[src/rtl/lsu_pkg.sv]
// Shared types and constants for the MEM-stage load/store sequencer.
package lsu_pkg;

  typedef enum logic [1:0] {
    ST_IDLE = 2'd0,
    ST_REQ  = 2'd1,
    ST_WAIT = 2'd2,
    ST_DONE = 2'd3
  } state_t;

  localparam logic [1:0] WHB_BYTE = 2'b00;
  localparam logic [1:0] WHB_HALF = 2'b01;
  localparam logic [1:0] WHB_WORD = 2'b10;

  localparam logic [3:0] BE_BYTE0   = 4'b0001;
  localparam logic [3:0] BE_HALF_LO = 4'b0011;
  localparam logic [3:0] BE_HALF_HI = 4'b1100;
  localparam logic [3:0] BE_WORD    = 4'b1111;

  // True when the access width is legal and naturally aligned at this address.
  function automatic logic whb_aligned(input logic [1:0] whb, input logic [1:0] addr_lo);
    logic ok;
    case (whb)
      WHB_BYTE: ok = 1'b1;
      WHB_HALF: ok = ~addr_lo[0];
      WHB_WORD: ok = (addr_lo == 2'b00);
      default:  ok = 1'b0;
    endcase
    return ok;
  endfunction

endpackage

[src/rtl/lsu_ctrl_if.sv]
// Data-memory request/grant/response port between the LSU and memory.
// Handshake: the master raises mem_req with stable mem_we/addr/be/wdata and holds
// them until a cycle where mem_gnt=1; read data returns later as a one-cycle mem_rvalid.
interface lsu_ctrl_if #(
  parameter int ADDR_W = 32,
  parameter int DATA_W = 32
);
  logic              mem_req;
  logic              mem_we;
  logic [ADDR_W-1:0] mem_addr;
  logic [3:0]        mem_be;
  logic [DATA_W-1:0] mem_wdata;
  logic              mem_gnt;
  logic              mem_rvalid;
  logic [DATA_W-1:0] mem_rdata;

  modport master (
    output mem_req, mem_we, mem_addr, mem_be, mem_wdata,
    input  mem_gnt, mem_rvalid, mem_rdata
  );

  modport slave (
    input  mem_req, mem_we, mem_addr, mem_be, mem_wdata,
    output mem_gnt, mem_rvalid, mem_rdata
  );
endinterface

[src/rtl/lsu_align.sv]
// Byte-lane steering for stores and lane extraction / sign extension for loads.
module lsu_align
  import lsu_pkg::*;
(
  input  logic [1:0]  i_st_whb,
  input  logic [1:0]  i_st_addr_lo,
  input  logic [31:0] i_st_data,
  output logic [3:0]  o_be,
  output logic [31:0] o_wdata,
  input  logic [1:0]  i_ld_whb,
  input  logic [1:0]  i_ld_addr_lo,
  input  logic        i_ld_su,
  input  logic [31:0] i_ld_rdata,
  output logic [31:0] o_ld_data
);

  logic [7:0]  w_byte;
  logic [15:0] w_half;

  always_comb begin
    o_be    = BE_WORD;
    o_wdata = i_st_data;
    case (i_st_whb)
      WHB_BYTE: begin
        o_be    = BE_BYTE0 << i_st_addr_lo;
        o_wdata = {4{i_st_data[7:0]}};
      end
      WHB_HALF: begin
        o_be    = i_st_addr_lo[1] ? BE_HALF_HI : BE_HALF_LO;
        o_wdata = {2{i_st_data[15:0]}};
      end
      default: ;
    endcase
  end

  assign w_byte = 8'(i_ld_rdata >> {i_ld_addr_lo, 3'b000});
  assign w_half = i_ld_addr_lo[1] ? i_ld_rdata[31:16] : i_ld_rdata[15:0];

  always_comb begin
    o_ld_data = i_ld_rdata;
    case (i_ld_whb)
      WHB_BYTE: o_ld_data = {{24{i_ld_su & w_byte[7]}}, w_byte};
      WHB_HALF: o_ld_data = {{16{i_ld_su & w_half[15]}}, w_half};
      default: ;
    endcase
  end

endmodule

[src/rtl/lsu_ctrl.sv]
// MEM-stage load/store sequencer: accepts one op from EX/MEM, runs the memory
// handshake, and stalls the pipeline until the op completes or is rejected.
module lsu_ctrl
  import lsu_pkg::*;
#(
  parameter int ADDR_W = 32,
  parameter int DATA_W = 32
) (
  input  logic              clk,
  input  logic              rst_n,
  input  logic              ex_valid,
  input  logic              ex_rd,
  input  logic              ex_wr,
  input  logic [ADDR_W-1:0] ex_addr,
  input  logic [DATA_W-1:0] ex_wdata,
  input  logic [1:0]        ex_whb,
  input  logic              ex_su,
  output logic              stall,
  output logic              ld_valid,
  output logic [DATA_W-1:0] ld_data,
  output logic              lsu_err,
  output state_t            dbg_state,
  lsu_ctrl_if.master        mem
);

  state_t r_state, w_next;

  logic              w_accept, w_illegal;
  logic              r_wr, r_err, r_su;
  logic [1:0]        r_whb, r_addr_lo;
  logic [DATA_W-1:0] r_ld_data;
  logic              r_req, r_we;
  logic [ADDR_W-1:0] r_addr;
  logic [3:0]        r_be;
  logic [DATA_W-1:0] r_wdata;
  logic [3:0]        w_be;
  logic [DATA_W-1:0] w_wdata, w_ld_ext;

  assign w_accept  = ex_valid & (ex_rd | ex_wr);
  assign w_illegal = (ex_rd & ex_wr) | ~whb_aligned(ex_whb, ex_addr[1:0]);

  lsu_align u_align (
    .i_st_whb     (ex_whb),
    .i_st_addr_lo (ex_addr[1:0]),
    .i_st_data    (ex_wdata),
    .o_be         (w_be),
    .o_wdata      (w_wdata),
    .i_ld_whb     (r_whb),
    .i_ld_addr_lo (r_addr_lo),
    .i_ld_su      (r_su),
    .i_ld_rdata   (mem.mem_rdata),
    .o_ld_data    (w_ld_ext)
  );

  always_ff @(posedge clk or negedge rst_n) begin
    if (!rst_n) r_state <= ST_IDLE;
    else        r_state <= w_next;
  end

  always_comb begin
    w_next = r_state;
    case (r_state)
      ST_IDLE: if (w_accept)       w_next = w_illegal ? ST_DONE : ST_REQ;
      ST_REQ:  if (mem.mem_gnt)    w_next = r_wr ? ST_DONE : ST_WAIT;
      ST_WAIT: if (mem.mem_rvalid) w_next = ST_DONE;
      default:                     w_next = ST_IDLE;
    endcase
  end

  // The request drops once granted; the remaining mem_* fields hold until DONE.
  always_ff @(posedge clk or negedge rst_n) begin
    if (!rst_n) begin
      r_wr      <= 1'b0;
      r_err     <= 1'b0;
      r_su      <= 1'b0;
      r_whb     <= 2'b00;
      r_addr_lo <= 2'b00;
      r_ld_data <= '0;
      r_req     <= 1'b0;
      r_we      <= 1'b0;
      r_addr    <= '0;
      r_be      <= 4'b0000;
      r_wdata   <= '0;
    end else begin
      case (r_state)
        ST_IDLE: if (w_accept) begin
          r_wr      <= ex_wr;
          r_err     <= w_illegal;
          r_su      <= ex_su;
          r_whb     <= ex_whb;
          r_addr_lo <= ex_addr[1:0];
          if (!w_illegal) begin
            r_req   <= 1'b1;
            r_we    <= ex_wr;
            r_addr  <= {ex_addr[ADDR_W-1:2], 2'b00};
            r_be    <= w_be;
            r_wdata <= w_wdata;
          end
        end
        ST_REQ: if (mem.mem_gnt) begin
          r_req <= 1'b0;
          if (r_wr) begin
            r_we    <= 1'b0;
            r_addr  <= '0;
            r_be    <= 4'b0000;
            r_wdata <= '0;
          end
        end
        ST_WAIT: if (mem.mem_rvalid) begin
          r_ld_data <= w_ld_ext;
          r_we      <= 1'b0;
          r_addr    <= '0;
          r_be      <= 4'b0000;
          r_wdata   <= '0;
        end
        default: ;
      endcase
    end
  end

  assign stall = rst_n & (((r_state == ST_IDLE) & w_accept) |
                          (r_state == ST_REQ) | (r_state == ST_WAIT));
  assign ld_valid  = (r_state == ST_DONE) & ~r_wr & ~r_err;
  assign lsu_err   = (r_state == ST_DONE) & r_err;
  assign ld_data   = r_ld_data;
  assign dbg_state = r_state;

  assign mem.mem_req   = r_req;
  assign mem.mem_we    = r_we;
  assign mem.mem_addr  = r_addr;
  assign mem.mem_be    = r_be;
  assign mem.mem_wdata = r_wdata;

endmodule
[src/flat_wrapper.sv]
// flat-port wrapper written by rule: the top's interface ports become plain ports
module lsu_ctrl_flat import lsu_pkg::*;
#(
  parameter int ADDR_W = 32,
  parameter int DATA_W = 32
)
  (clk, rst_n, ex_valid, ex_rd, ex_wr, ex_addr, ex_wdata, ex_whb, ex_su, stall, ld_valid, ld_data, lsu_err, dbg_state, mem_mem_req, mem_mem_we, mem_mem_addr, mem_mem_be, mem_mem_wdata, mem_mem_gnt, mem_mem_rvalid, mem_mem_rdata);
  lsu_ctrl_if #(.ADDR_W(ADDR_W), .DATA_W(DATA_W)) mem_i ();
  input  logic clk;
  input  logic rst_n;
  input  logic ex_valid;
  input  logic ex_rd;
  input  logic ex_wr;
  input  logic [ADDR_W-1:0] ex_addr;
  input  logic [DATA_W-1:0] ex_wdata;
  input  logic [1:0] ex_whb;
  input  logic ex_su;
  output logic stall;
  output logic ld_valid;
  output logic [DATA_W-1:0] ld_data;
  output logic lsu_err;
  output state_t dbg_state;
  output wire logic [$bits(mem_i.mem_req)-1:0] mem_mem_req;
  output wire logic [$bits(mem_i.mem_we)-1:0] mem_mem_we;
  output wire logic [$bits(mem_i.mem_addr)-1:0] mem_mem_addr;
  output wire logic [$bits(mem_i.mem_be)-1:0] mem_mem_be;
  output wire logic [$bits(mem_i.mem_wdata)-1:0] mem_mem_wdata;
  input wire logic [$bits(mem_i.mem_gnt)-1:0] mem_mem_gnt;
  input wire logic [$bits(mem_i.mem_rvalid)-1:0] mem_mem_rvalid;
  input wire logic [$bits(mem_i.mem_rdata)-1:0] mem_mem_rdata;
  assign mem_mem_req = mem_i.mem_req;
  assign mem_mem_we = mem_i.mem_we;
  assign mem_mem_addr = mem_i.mem_addr;
  assign mem_mem_be = mem_i.mem_be;
  assign mem_mem_wdata = mem_i.mem_wdata;
  assign mem_i.mem_gnt = mem_mem_gnt;
  assign mem_i.mem_rvalid = mem_mem_rvalid;
  assign mem_i.mem_rdata = mem_mem_rdata;
  lsu_ctrl #(.ADDR_W(ADDR_W), .DATA_W(DATA_W)) u_core (.clk(clk), .rst_n(rst_n), .ex_valid(ex_valid), .ex_rd(ex_rd), .ex_wr(ex_wr), .ex_addr(ex_addr), .ex_wdata(ex_wdata), .ex_whb(ex_whb), .ex_su(ex_su), .stall(stall), .ld_valid(ld_valid), .ld_data(ld_data), .lsu_err(lsu_err), .dbg_state(dbg_state), .mem(mem_i));
endmodule
[config.mk]
export PLATFORM = ihp-sg13g2
export DESIGN_NAME = lsu_ctrl_flat
export DESIGN_NICKNAME = d
export VERILOG_FILES = /design/src/rtl/lsu_pkg.sv /design/src/rtl/lsu_ctrl_if.sv /design/src/rtl/lsu_align.sv /design/src/rtl/lsu_ctrl.sv /design/src/flat_wrapper.sv
export SDC_FILE = /design/constraint.sdc
export NUM_CORES = 1
export LEC_CHECK = 0
export ABC_AREA = 1
export BUFFER_PORTS_ARGS = -buffer_cell sg13g2_buf_2
export CORE_MARGIN = 25
export CORE_UTILIZATION = 50
export CTS_CLUSTER_SIZE = 5
export DETAILED_ROUTE_END_ITERATION = 7
export GPL_TIMING_DRIVEN = 1
export MAX_ROUTING_LAYER = Metal4
export PLACE_DENSITY = 0.77
export SYNTH_ARGS = -nofsm -noshare
export SYNTH_HDL_FRONTEND = slang
export SYNTH_SLANG_ARGS = --single-unit
[constraint.sdc]
create_clock -name clk -period 2.4 [get_ports clk]
set_clock_uncertainty 0.05 [all_clocks]
set_input_delay 0.36 -clock clk [delete_from_list [all_inputs] [get_ports clk]]
set_output_delay 0.36 -clock clk [all_outputs]
set_load 0.1 [all_outputs]
==> results.sh, run 1 <==
export IMPL_min_path_cells=3
export IMPL_ys_flop_type="dfrbpq_1"
export IMPL_cp_max_fo=8
export IMPL_core_mm2=0.01974
export IMPL_rows=37
export IMPL_violations="fanout limit"
export IMPL_reg2reg_to="u_core.mem.mem_addr[28]"
export IMPL_syn_avg_cell_area_um2=14.91
export IMPL_tapCellCount=0
export IMPL_run_status="finished with violations"
export IMPL_drtIter0Drc=314
export IMPL_r2r_start="u_core.dbg_state[1]"
export IMPL_yosys_warnings=1
export IMPL_area_growth_synth_to_final_pct=27.75
export IMPL_drc=0
export IMPL_fmax_ghz=0.6392
export IMPL_min_to="u_core.mem.mem_addr[18]"
export IMPL_layout_setup_ws_ns=0.8355
export IMPL_synth_area_top_cells="dfrbpq_1 (53%), nand2_1 (18%), nand2b_1 (3.7%), o21ai_1 (3.6%), nor2b_1 (3.2%)"
export IMPL_drtAntennaViolNets=0
export IMPL_seq_area_frac_synth_pct=53.28
export IMPL_synthCells=672
export IMPL_synth_top_cell_area_share_pct=53.28
export IMPL_critPathLaunchType="flop"
export IMPL_cts_tree="done"
export IMPL_end_kind="flop"
export IMPL_crit_path_max_incr_delay_ns=0.31
export IMPL_drv_slew=0
export IMPL_cp_required_ns=2.53
export IMPL_power_density_mw_per_mm2=790.0
export IMPL_worstPathArrival_ns=1.70
export IMPL_first_global_vias=5559
export IMPL_fill_cells=1049
export IMPL_fin_setup_tns_ns=0
export IMPL_grt_usage_pct=13.23
export IMPL_p_leak_nw=509.6
export IMPL_cts_htree_levels=4
export IMPL_yosys_area_top_type="dfrbpq_1"
export IMPL_antenna_cells=0
export IMPL_clock_latency_ns=0.29
export IMPL_routedWlPerCell_um=27.85
export IMPL_reg2reg_slack_ns=0.84
export IMPL_path_cells="nor2_1, nand2_1, nand2_1, nor3_2, buf_1, buf_1, nand2_1, nand2_1"
export IMPL_finalWeightedCongestion=0.7792
export IMPL_start_util_pct=50.78
export IMPL_cp_num_buf_inv=2
export IMPL_synthTopCellsByCount="nand2_1 (250), dfrbpq_1 (109), nand2b_1 (41)"
export IMPL_ios=213
export IMPL_synth_most_common_cell="nand2_1"
export IMPL_hp_class="in2reg"
export IMPL_synth_simple_area_share_pct=31.56
export IMPL_ctsResizeCount=0
export IMPL_clock_sinks=109
export IMPL_peakVddDrop_mv=16.46
export IMPL_postCtsHoldBufs=0
export IMPL_critPathSlowestCell="nor3_2"
export IMPL_hold_path_startpoint="ex_addr[18]"
export IMPL_worst_r2r_cell_count=8
export IMPL_rsz0062_at_grt="false"
export IMPL_postCtsSetupRepairBufs=0
export IMPL_dieArea_mm2=0.03670
export IMPL_grt_max_degree=17
export IMPL_firstDrtPassIters=5
export IMPL_routed_wl_um=26180
export IMPL_max_cap_violations=0
export IMPL_netlist_area_mm2=0.01002
export IMPL_finalSetupViolations=0
export IMPL_ys_types=24
export IMPL_finalCritPeriodShare_pct=65.19
export IMPL_num_vias=5335
export IMPL_clockRootBuffer="buf_8"
export IMPL_path_class="reg2reg"
export IMPL_dp_hpwl_um=22030
export IMPL_grt_pass1_wl_um=39110
export IMPL_synth_xor_area_share_pct=0
export IMPL_viasPerCell=5.676
export IMPL_worstMarginPinSlew_ns=0.3216
export IMPL_synth_compound_area_share_pct=8.501
export IMPL_cts_clk_slew_worst_paths_ns=0.03
export IMPL_fin_crit_ns=1.564
export IMPL_pre_cts_ws_ns=0.6229
export IMPL_portBuffers=210
export IMPL_ys_ff_latch=109
export IMPL_slew_limit_headroom_pct=87.17
export IMPL_final_util_pct=64.87
export IMPL_synth_comb_area_leader="simple AND/OR/NAND/NOR gates"
export IMPL_drv_fanout=1
export IMPL_numCtsBuffers=17
export IMPL_grt_ovfl_total=0
export IMPL_fp_dieH_um=191.6
export IMPL_drive_above_1_share_pct=25.21
export IMPL_antenna_found_initial=0
export IMPL_critPathTopFamily="simple AND/OR/NAND/NOR gates"
export IMPL_fin_nets=1045
export IMPL_die_width_um=191.6
export IMPL_finalHoldViolations=0
export IMPL_synthMuxAreaShare_pct=0
export IMPL_cts_buffer_depth=2
export IMPL_cp_common_cell="nand2_1"
kinds of logic (layout without fill, tap and decap cells):
logic type      count (synthesis)  in the layout
buf+inv                        76            343
simple gates                  400            400
compound gates                 86             86
flops                         109            109
other cells                     1              2
layer usage:
layer   vias up  wire length (um)  track usage, %  part of all wire (%)
Metal1     2744                 -               -                     -
Metal2     2475             13440           23.22                    51
Metal3      116             12280           15.74                    47
Metal4        0               463               0                   1.8
Metal5        -                 0               -                     0
cell usage in the layout (no fill, tap or decap):
cell        n
a21o_1     10
a21oi_1    16
a22oi_1    20
and3_1      1
buf_1      74
buf_16     16
buf_2     210
buf_8       1
dfrbpq_1  109
inv_1      40
inv_2       1
inv_8       1
nand2_1   250
nand2_2     4
nand2b_1   41
nand3_1    10
nand3b_1    1
nor2_1     28
nor2_2      1
nor2b_1    35
nor3_1     26
nor3_2      3
o21ai_1    40
tielo       2
power breakdown:
group          switching (mW)  internal, mW  total (mW)
Clock                   0.507          1.00        1.51
Sequential              0.305          3.57        3.88
Combinational            3.72          1.01        4.73
Total                    4.53          5.58        10.1
registers in the layout, indices dropped and copies added (netlist names):
register and count:
u_core.mem.mem_we 1, u_core.mem.mem_addr 30, u_core.r_addr_lo 2, u_core.r_su 1
u_core.r_err 1, u_core.r_whb 2, u_core.mem.mem_wdata 32, u_core.mem.mem_be 4
u_core.ld_data 32, u_core.r_wr 1, u_core.dbg_state 2, u_core.mem.mem_req 1
cell type report:
type                            instances  area (um^2)  share of cell area [%]
Timing Repair Buffer                  284         2442                   19.07
Multi-Input combinational cell        486         4015                   31.36
Clock inverter                          3        16.33                  0.1275
Clock buffer                           17        749.3                   5.852
Sequential cell                       109         5340                   41.70
Tie cell                                2        14.52                  0.1134
Inverter                               39        226.8                   1.771
metrics by stage:
step / total power, mW / hold slack [ns] / instances / instance area [um^2]
after floorplan: 7.570 / 0.2408 / 673 / 10030
final: 10.12 / 0.1706 / 940 / 12800
after global routing: 10.53 / 0.1377 / 940 / 12800
after CTS: 10.16 / 0.1542 / 940 / 12800
after global placement: 8.559 / 0.2307 / 920 / 12040
after detailed placement: 8.637 / 0.2343 / 920 / 12040
tightest hold or removal path, delay by kind of cell:
kind          cells  cell delay [ns]
simple gates      2             0.07
buf+inv           1             0.06
worst max-delay path by stage:
stage	start	end	slack [ns]	depth (start not counted)
floorplan	u_core.dbg_state[0]	ld_valid	0.36	2
global placement	ex_whb[1]	u_core.mem.mem_addr[18]	0.71	10
detailed placement	ex_whb[1]	u_core.mem.mem_addr[11]	0.62	10
CTS	u_core.dbg_state[1]	u_core.mem.mem_addr[17]	0.84	8
global route	u_core.dbg_state[1]	u_core.mem.mem_addr[17]	0.66	8
finish	u_core.dbg_state[1]	u_core.mem.mem_addr[28]	0.84	8
Note: power is estimated with default switching activity, not from simulation.
==> run 2, diff against run 1 <==
==> constraint.sdc (replaced) <==
create_clock -name clk -period 1.65 [get_ports clk]
set_clock_uncertainty 0.05 [all_clocks]
set_input_delay 0.2475 -clock clk [delete_from_list [all_inputs] [get_ports clk]]
set_output_delay 0.2475 -clock clk [all_outputs]
set_load 0.1 [all_outputs]
==> run 2 against run 1 <==
Against the previous run:
- wire length down 0.67%
- sequential share of layout area down 0.29 points
- critical endpoint is now u_core.mem.mem_wdata[20]
- largest power group unchanged
- the flow still finishes with violations (fanout limit)
- sequential cell count unchanged
==> results.sh, run 2 (synthesized netlist as in run 1, its figures left out) <==
export IMPL_run_status="finished with violations"
export IMPL_violations="fanout limit"
export IMPL_cp_max_fo=8
export IMPL_final_util_pct=65.33
export IMPL_postCtsHoldBufs=0
export IMPL_p_leak_nw=515.7
export IMPL_drv_slew=0
export IMPL_clock_latency_ns=0.29
export IMPL_cp_startpoint="u_core.dbg_state[1]"
export IMPL_reg2reg_slack_ns=0.16
export IMPL_final_common_cell="nand2_1"
export IMPL_clockRootBuffer="buf_8"
export IMPL_core_mm2=0.01974
export IMPL_rsz0062_at_grt="false"
export IMPL_antenna_found_initial=0
export IMPL_numCtsBuffers=17
export IMPL_start_util_pct=50.78
export IMPL_postCtsSetupRepairBufs=0
export IMPL_clock_sinks=109
export IMPL_drive_above_1_share_pct=26.48
export IMPL_layout_setup_ws_ns=0.1647
export IMPL_max_cap_violations=0
export IMPL_setup_worst_path_end="u_core.mem.mem_wdata[20]"
export IMPL_portBuffers=210
export IMPL_worst_r2r_cell_count=10
export IMPL_rows=37
export IMPL_critPathSlowestCell="dfrbpq_1"
export IMPL_pre_cts_ws_ns=0.09267
export IMPL_fin_nets=1049
export IMPL_ctsResizeCount=0
export IMPL_viasPerCell=5.624
export IMPL_path_class="reg2reg"
export IMPL_r2r_start="u_core.dbg_state[1]"
export IMPL_finalWeightedCongestion=0.7437
export IMPL_routedWlPerCell_um=27.54
export IMPL_final_cell_mix="nand2_1 (250), buf_2 (217), dfrbpq_1 (109)"
export IMPL_drc=0
export IMPL_first_global_vias=5475
export IMPL_cts_tree="done"
export IMPL_finalPower_mw=14.76
export IMPL_fin_setup_tns_ns=0
export IMPL_dieArea_mm2=0.03670
export IMPL_cts_clk_slew_worst_paths_ns=0.03
export IMPL_area_growth_synth_to_final_pct=28.66
export IMPL_routed_wl_um=26000
export IMPL_antenna_cells=0
export IMPL_path_depth=10
export IMPL_cts_htree_levels=4
export IMPL_grt_max_degree=17
export IMPL_finalCritPeriodShare_pct=90.02
export IMPL_cp_common_cell="nand2_1"
export IMPL_critPathLaunchType="flop"
export IMPL_critPathTopFamily="simple AND/OR/NAND/NOR gates"
export IMPL_finalHoldViolations=0
export IMPL_crit_path_max_incr_delay_ns=0.25
export IMPL_dp_hpwl_um=21850
export IMPL_power_density_mw_per_mm2=1144
export IMPL_die_width_um=191.6
export IMPL_drtIter0Drc=367
export IMPL_peakVddDrop_mv=19.27
export IMPL_fin_crit_ns=1.485
export IMPL_tapCellCount=0
export IMPL_drv_fanout=1
export IMPL_cp_num_buf_inv=3
export IMPL_grt_pass1_wl_um=38740
export IMPL_grt_usage_pct=13.07
export IMPL_drtAntennaViolNets=0
export IMPL_cts_buffer_depth=2
export IMPL_cp_required_ns=1.78
export IMPL_fmax_ghz=0.6733
export IMPL_fp_dieH_um=191.6
export IMPL_finalSetupViolations=0
export IMPL_fill_cells=1000
export IMPL_firstDrtPassIters=4
export IMPL_worstMarginPinSlew_ns=0.3569
export IMPL_num_vias=5309
export IMPL_ios=213
export IMPL_slew_limit_headroom_pct=85.77
export IMPL_hold_slack_ns=0.06195
export IMPL_path_cells="nor2_2, nand2_1, nand2_1, nor2_1, nand2_2, buf_4, buf_4, buf_1, nand2_1, nand2_1"
export IMPL_reg2reg_to="u_core.mem.mem_wdata[20]"
export IMPL_grt_ovfl_total=0
export IMPL_hold_path_startpoint="ex_addr[11]"
export IMPL_worstPathArrival_ns=1.61
export IMPL_hp_class="in2reg"
export IMPL_end_kind="flop"
## run 2: metrics by stage
step | std cells | cell area, um^2
after floorplan | 673 | 10040
after global placement | 923 | 12120
after detailed placement | 924 | 12130
after CTS | 944 | 12890
after global routing | 944 | 12890
final | 944 | 12890
## run 2: area by class of cell
cell class                 instances  area, um^2  share of cell area (%)
clock buffer                      17       749.3                   5.811
clock inverter                     3       16.33                  0.1266
inverter                          39       226.8                   1.759
multi-input combinational        486        4026                   31.22
sequential                       109        5340                   41.41
tie                                2       14.52                  0.1126
timing repair buffer             288        2522                   19.56
## run 2: worst min-delay path by stage
stage / cells past startpoint / endpoint
after CTS: 3 / u_core.mem.mem_addr[21]
after floorplan: 2 / u_core.r_err
after global placement: 2 / u_core.mem.mem_wdata[0]
after global routing: 3 / u_core.mem.mem_addr[11]
final: 3 / u_core.mem.mem_addr[11]
after detailed placement: 2 / u_core.mem.mem_wdata[2]
## run 2: worst register-to-register path: stages (launching register included)
cell and delay (ns):
dfrbpq_1 0.25, nor2_2 0.09, nand2_1 0.06, nand2_1 0.14, nor2_1 0.12, nand2_2 0.16, buf_4 0.15, buf_4 0.09
buf_1 0.15, nand2_1 0.07, nand2_1 0.06
## run 2: power breakdown
group | internal, mW | total (mW) | switching (mW)
sequential | 5.19 | 5.62 | 0.425
combinational | 1.52 | 6.96 | 5.44
clock | 1.46 | 2.18 | 0.724
total | 8.17 | 14.8 | 6.59
## run 2: layer usage
layer / GRT usage, % / routed length [um] / vias up
Metal5: - / 0 / -
Metal4: 0.1101 / 614 / 0
Metal3: 15.73 / 12280 / 139
Metal2: 22.60 / 13110 / 2415
Metal1: - / - / 2755
==> run 3, diff against run 2 <==
--- a/config.mk
+++ b/config.mk
@@ -6,14 +6,14 @@
 export NUM_CORES = 1
 export LEC_CHECK = 0
 export ABC_AREA = 1
-export BUFFER_PORTS_ARGS = -buffer_cell sg13g2_buf_2
+export BUFFER_PORTS_ARGS = -buffer_cell sg13g2_buf_4
 export CORE_MARGIN = 25
 export CORE_UTILIZATION = 50
 export CTS_CLUSTER_SIZE = 5
 export DETAILED_ROUTE_END_ITERATION = 7
 export GPL_TIMING_DRIVEN = 1
 export MAX_ROUTING_LAYER = Metal4
-export PLACE_DENSITY = 0.77
+export PLACE_DENSITY = 0.85
 export SYNTH_ARGS = -nofsm -noshare
 export SYNTH_HDL_FRONTEND = slang
 export SYNTH_SLANG_ARGS = --single-unit
==> run 3 against run 2 <==
Against the previous run:
- the flow still finishes with violations (fanout limit)
- wire length up 3.7%
- non-clock buffer count up 3
- die area unchanged
- cell count up 0.32%
- cell area up 9.0%
- first-iteration DRC count down 12%
- sequential power up 1%
- global-route usage up 0.65 points
- combinational power up 8.3%
- clock power about the same
==> results.sh, run 3 (synthesized netlist as in run 1, its figures left out) <==
export IMPL_grt_ovfl_total=0
export IMPL_min_to="u_core.mem.mem_addr[2]"
export IMPL_min_path_cells=3
export IMPL_hold_path_startpoint="ex_addr[2]"
export IMPL_drive_above_1_share_pct=26.40
export IMPL_pre_cts_ws_ns=0.1775
export IMPL_tapCellCount=0
export IMPL_ctsResizeCount=0
export IMPL_finalWeightedCongestion=0.7808
export IMPL_cts_tree="done"
export IMPL_finalNonFillerCells=947
export IMPL_layout_setup_ws_ns=0.2135
export IMPL_routed_wl_um=26950
export IMPL_cp_num_buf_inv=4
export IMPL_fin_nets=1052
export IMPL_dp_hpwl_um=22920
export IMPL_grt_pass1_wl_um=40620
export IMPL_violations="fanout limit"
export IMPL_numCtsBuffers=17
export IMPL_first_global_vias=5673
export IMPL_reg2reg_slack_ns=0.21
export IMPL_ios=213
export IMPL_fp_dieH_um=191.6
export IMPL_crit_path_max_incr_delay_ns=0.24
export IMPL_hp_class="in2reg"
export IMPL_final_cell_mix="nand2_1 (250), buf_4 (211), dfrbpq_1 (109)"
export IMPL_postCtsHoldBufs=0
export IMPL_run_status="finished with violations"
export IMPL_clock_sinks=109
export IMPL_postCtsSetupRepairBufs=0
export IMPL_drv_slew=0
export IMPL_num_vias=5405
export IMPL_worst_r2r_cell_count=8
export IMPL_cp_common_cell="buf_1"
export IMPL_max_cap_violations=0
export IMPL_routedWlPerCell_um=28.46
export IMPL_critPathTopFamily="buffers and inverters"
export IMPL_drv_fanout=1
export IMPL_critPathLaunchType="flop"
export IMPL_fin_crit_ns=1.436
export IMPL_final_common_cell="nand2_1"
export IMPL_finalSetupViolations=0
export IMPL_reg2reg_to="u_core.ld_data[3]"
export IMPL_portBuffers=210
export IMPL_dp_cells=927
export IMPL_fmax_ghz=0.6962
export IMPL_p_leak_nw=483.8
export IMPL_peakVddDrop_mv=14.09
export IMPL_drc=0
export IMPL_cts_buffer_depth=2
export IMPL_core_mm2=0.01974
export IMPL_finalHoldViolations=0
export IMPL_die_width_um=191.6
export IMPL_worstMarginPinSlew_ns=0.3723
export IMPL_cts_htree_levels=4
export IMPL_clockRootBuffer="buf_8"
export IMPL_fin_setup_tns_ns=0
export IMPL_firstDrtPassIters=5
export IMPL_drtAntennaViolNets=0
export IMPL_antenna_found_initial=0
export IMPL_critPathSlowestCell="dfrbpq_1"
export IMPL_finalCritPeriodShare_pct=87.06
export IMPL_fill_cells=881
export IMPL_path_cells="inv_1, nor2_1, nand2_1, buf_1, buf_1, buf_1, a21oi_1, a22oi_1"
export IMPL_start_util_pct=50.78
export IMPL_drtIter0Drc=323
export IMPL_grt_usage_pct=13.72
export IMPL_dieArea_mm2=0.03670
export IMPL_power_density_mw_per_mm2=1095
export IMPL_viasPerCell=5.707
export IMPL_rows=37
export IMPL_path_class="reg2reg"
export IMPL_antenna_cells=0
export IMPL_end_kind="flop"
export IMPL_r2r_start="u_core.dbg_state[1]"
export IMPL_rsz0062_at_grt="false"
export IMPL_worstPathArrival_ns=1.55
export IMPL_cp_max_fo=8
export IMPL_cts_clk_slew_worst_paths_ns=0.03
export IMPL_area_growth_synth_to_final_pct=40.30
export IMPL_slew_limit_headroom_pct=85.15
export IMPL_clock_latency_ns=0.29
export IMPL_grt_max_degree=17
export IMPL_cp_required_ns=1.77
[run 3: cell count changes in the layout (fill, tap and decap cells not counted), sizes merged]
cell	delta
buf	+3
[run 3: area by class of cell]
cell class | count | area (um^2) | area share, %
inverters | 39 | 226.8 | 1.613
clock inverters | 3 | 16.33 | 0.1161
clock buffers | 17 | 749.3 | 5.329
repair buffers | 291 | 3692 | 26.26
multi-input cells | 486 | 4023 | 28.61
flip-flops and latches | 109 | 5340 | 37.97
tie cells | 2 | 14.52 | 0.1032
[run 3: worst min-delay path, delay by kind of cell]
family | cells | cell delay [ns]
and+or+nand+nor | 2 | 0.07
buffers and inverters | 1 | 0.06
[run 3: through the flow]
stage | total power, mW | hold WS, ns | cell area, um^2 | util, %
2_1_floorplan | 11.01 | 0.2505 | 10040 | -
3_3_place_gp | 13.12 | 0.2335 | 13300 | 67.37
3_5_place_dp | 13.25 | 0.2358 | 13300 | 67.37
4_1_cts | 15.48 | 0.04415 | 14060 | 71.24
5_1_grt | 16.00 | 0.03795 | 14060 | 71.24
6_report | 15.40 | 0.06405 | 14060 | 71.24
[run 3: how the worst max path moves through the flow]
stage	startpoint	to	depth (start not counted)
2_1_floorplan	u_core.dbg_state[1]	lsu_err	2
6_report	u_core.dbg_state[1]	u_core.ld_data[3]	8
3_5_place_dp	ex_whb[1]	u_core.mem.mem_addr[18]	11
3_3_place_gp	ex_wr	u_core.mem.mem_addr[22]	10
5_1_grt	u_core.dbg_state[0]	u_core.mem.mem_addr[28]	9
4_1_cts	u_core.dbg_state[1]	u_core.ld_data[25]	8
[run 3: where the power goes]
group / switching [mW] / total (mW) / internal [mW]
Clock: 0.732 / 2.19 / 1.46
Combinational: 5.47 / 7.54 / 2.07
Sequential: 0.481 / 5.68 / 5.19
[run 3: per-layer routing]
metal,GRT usage (%),vias to the layer above,routed length (um)
Metal3,16.32,112,12720
Metal1,-,2766,-
Metal5,-,-,0
Metal2,24.04,2527,13590
Metal4,0.03671,0,634
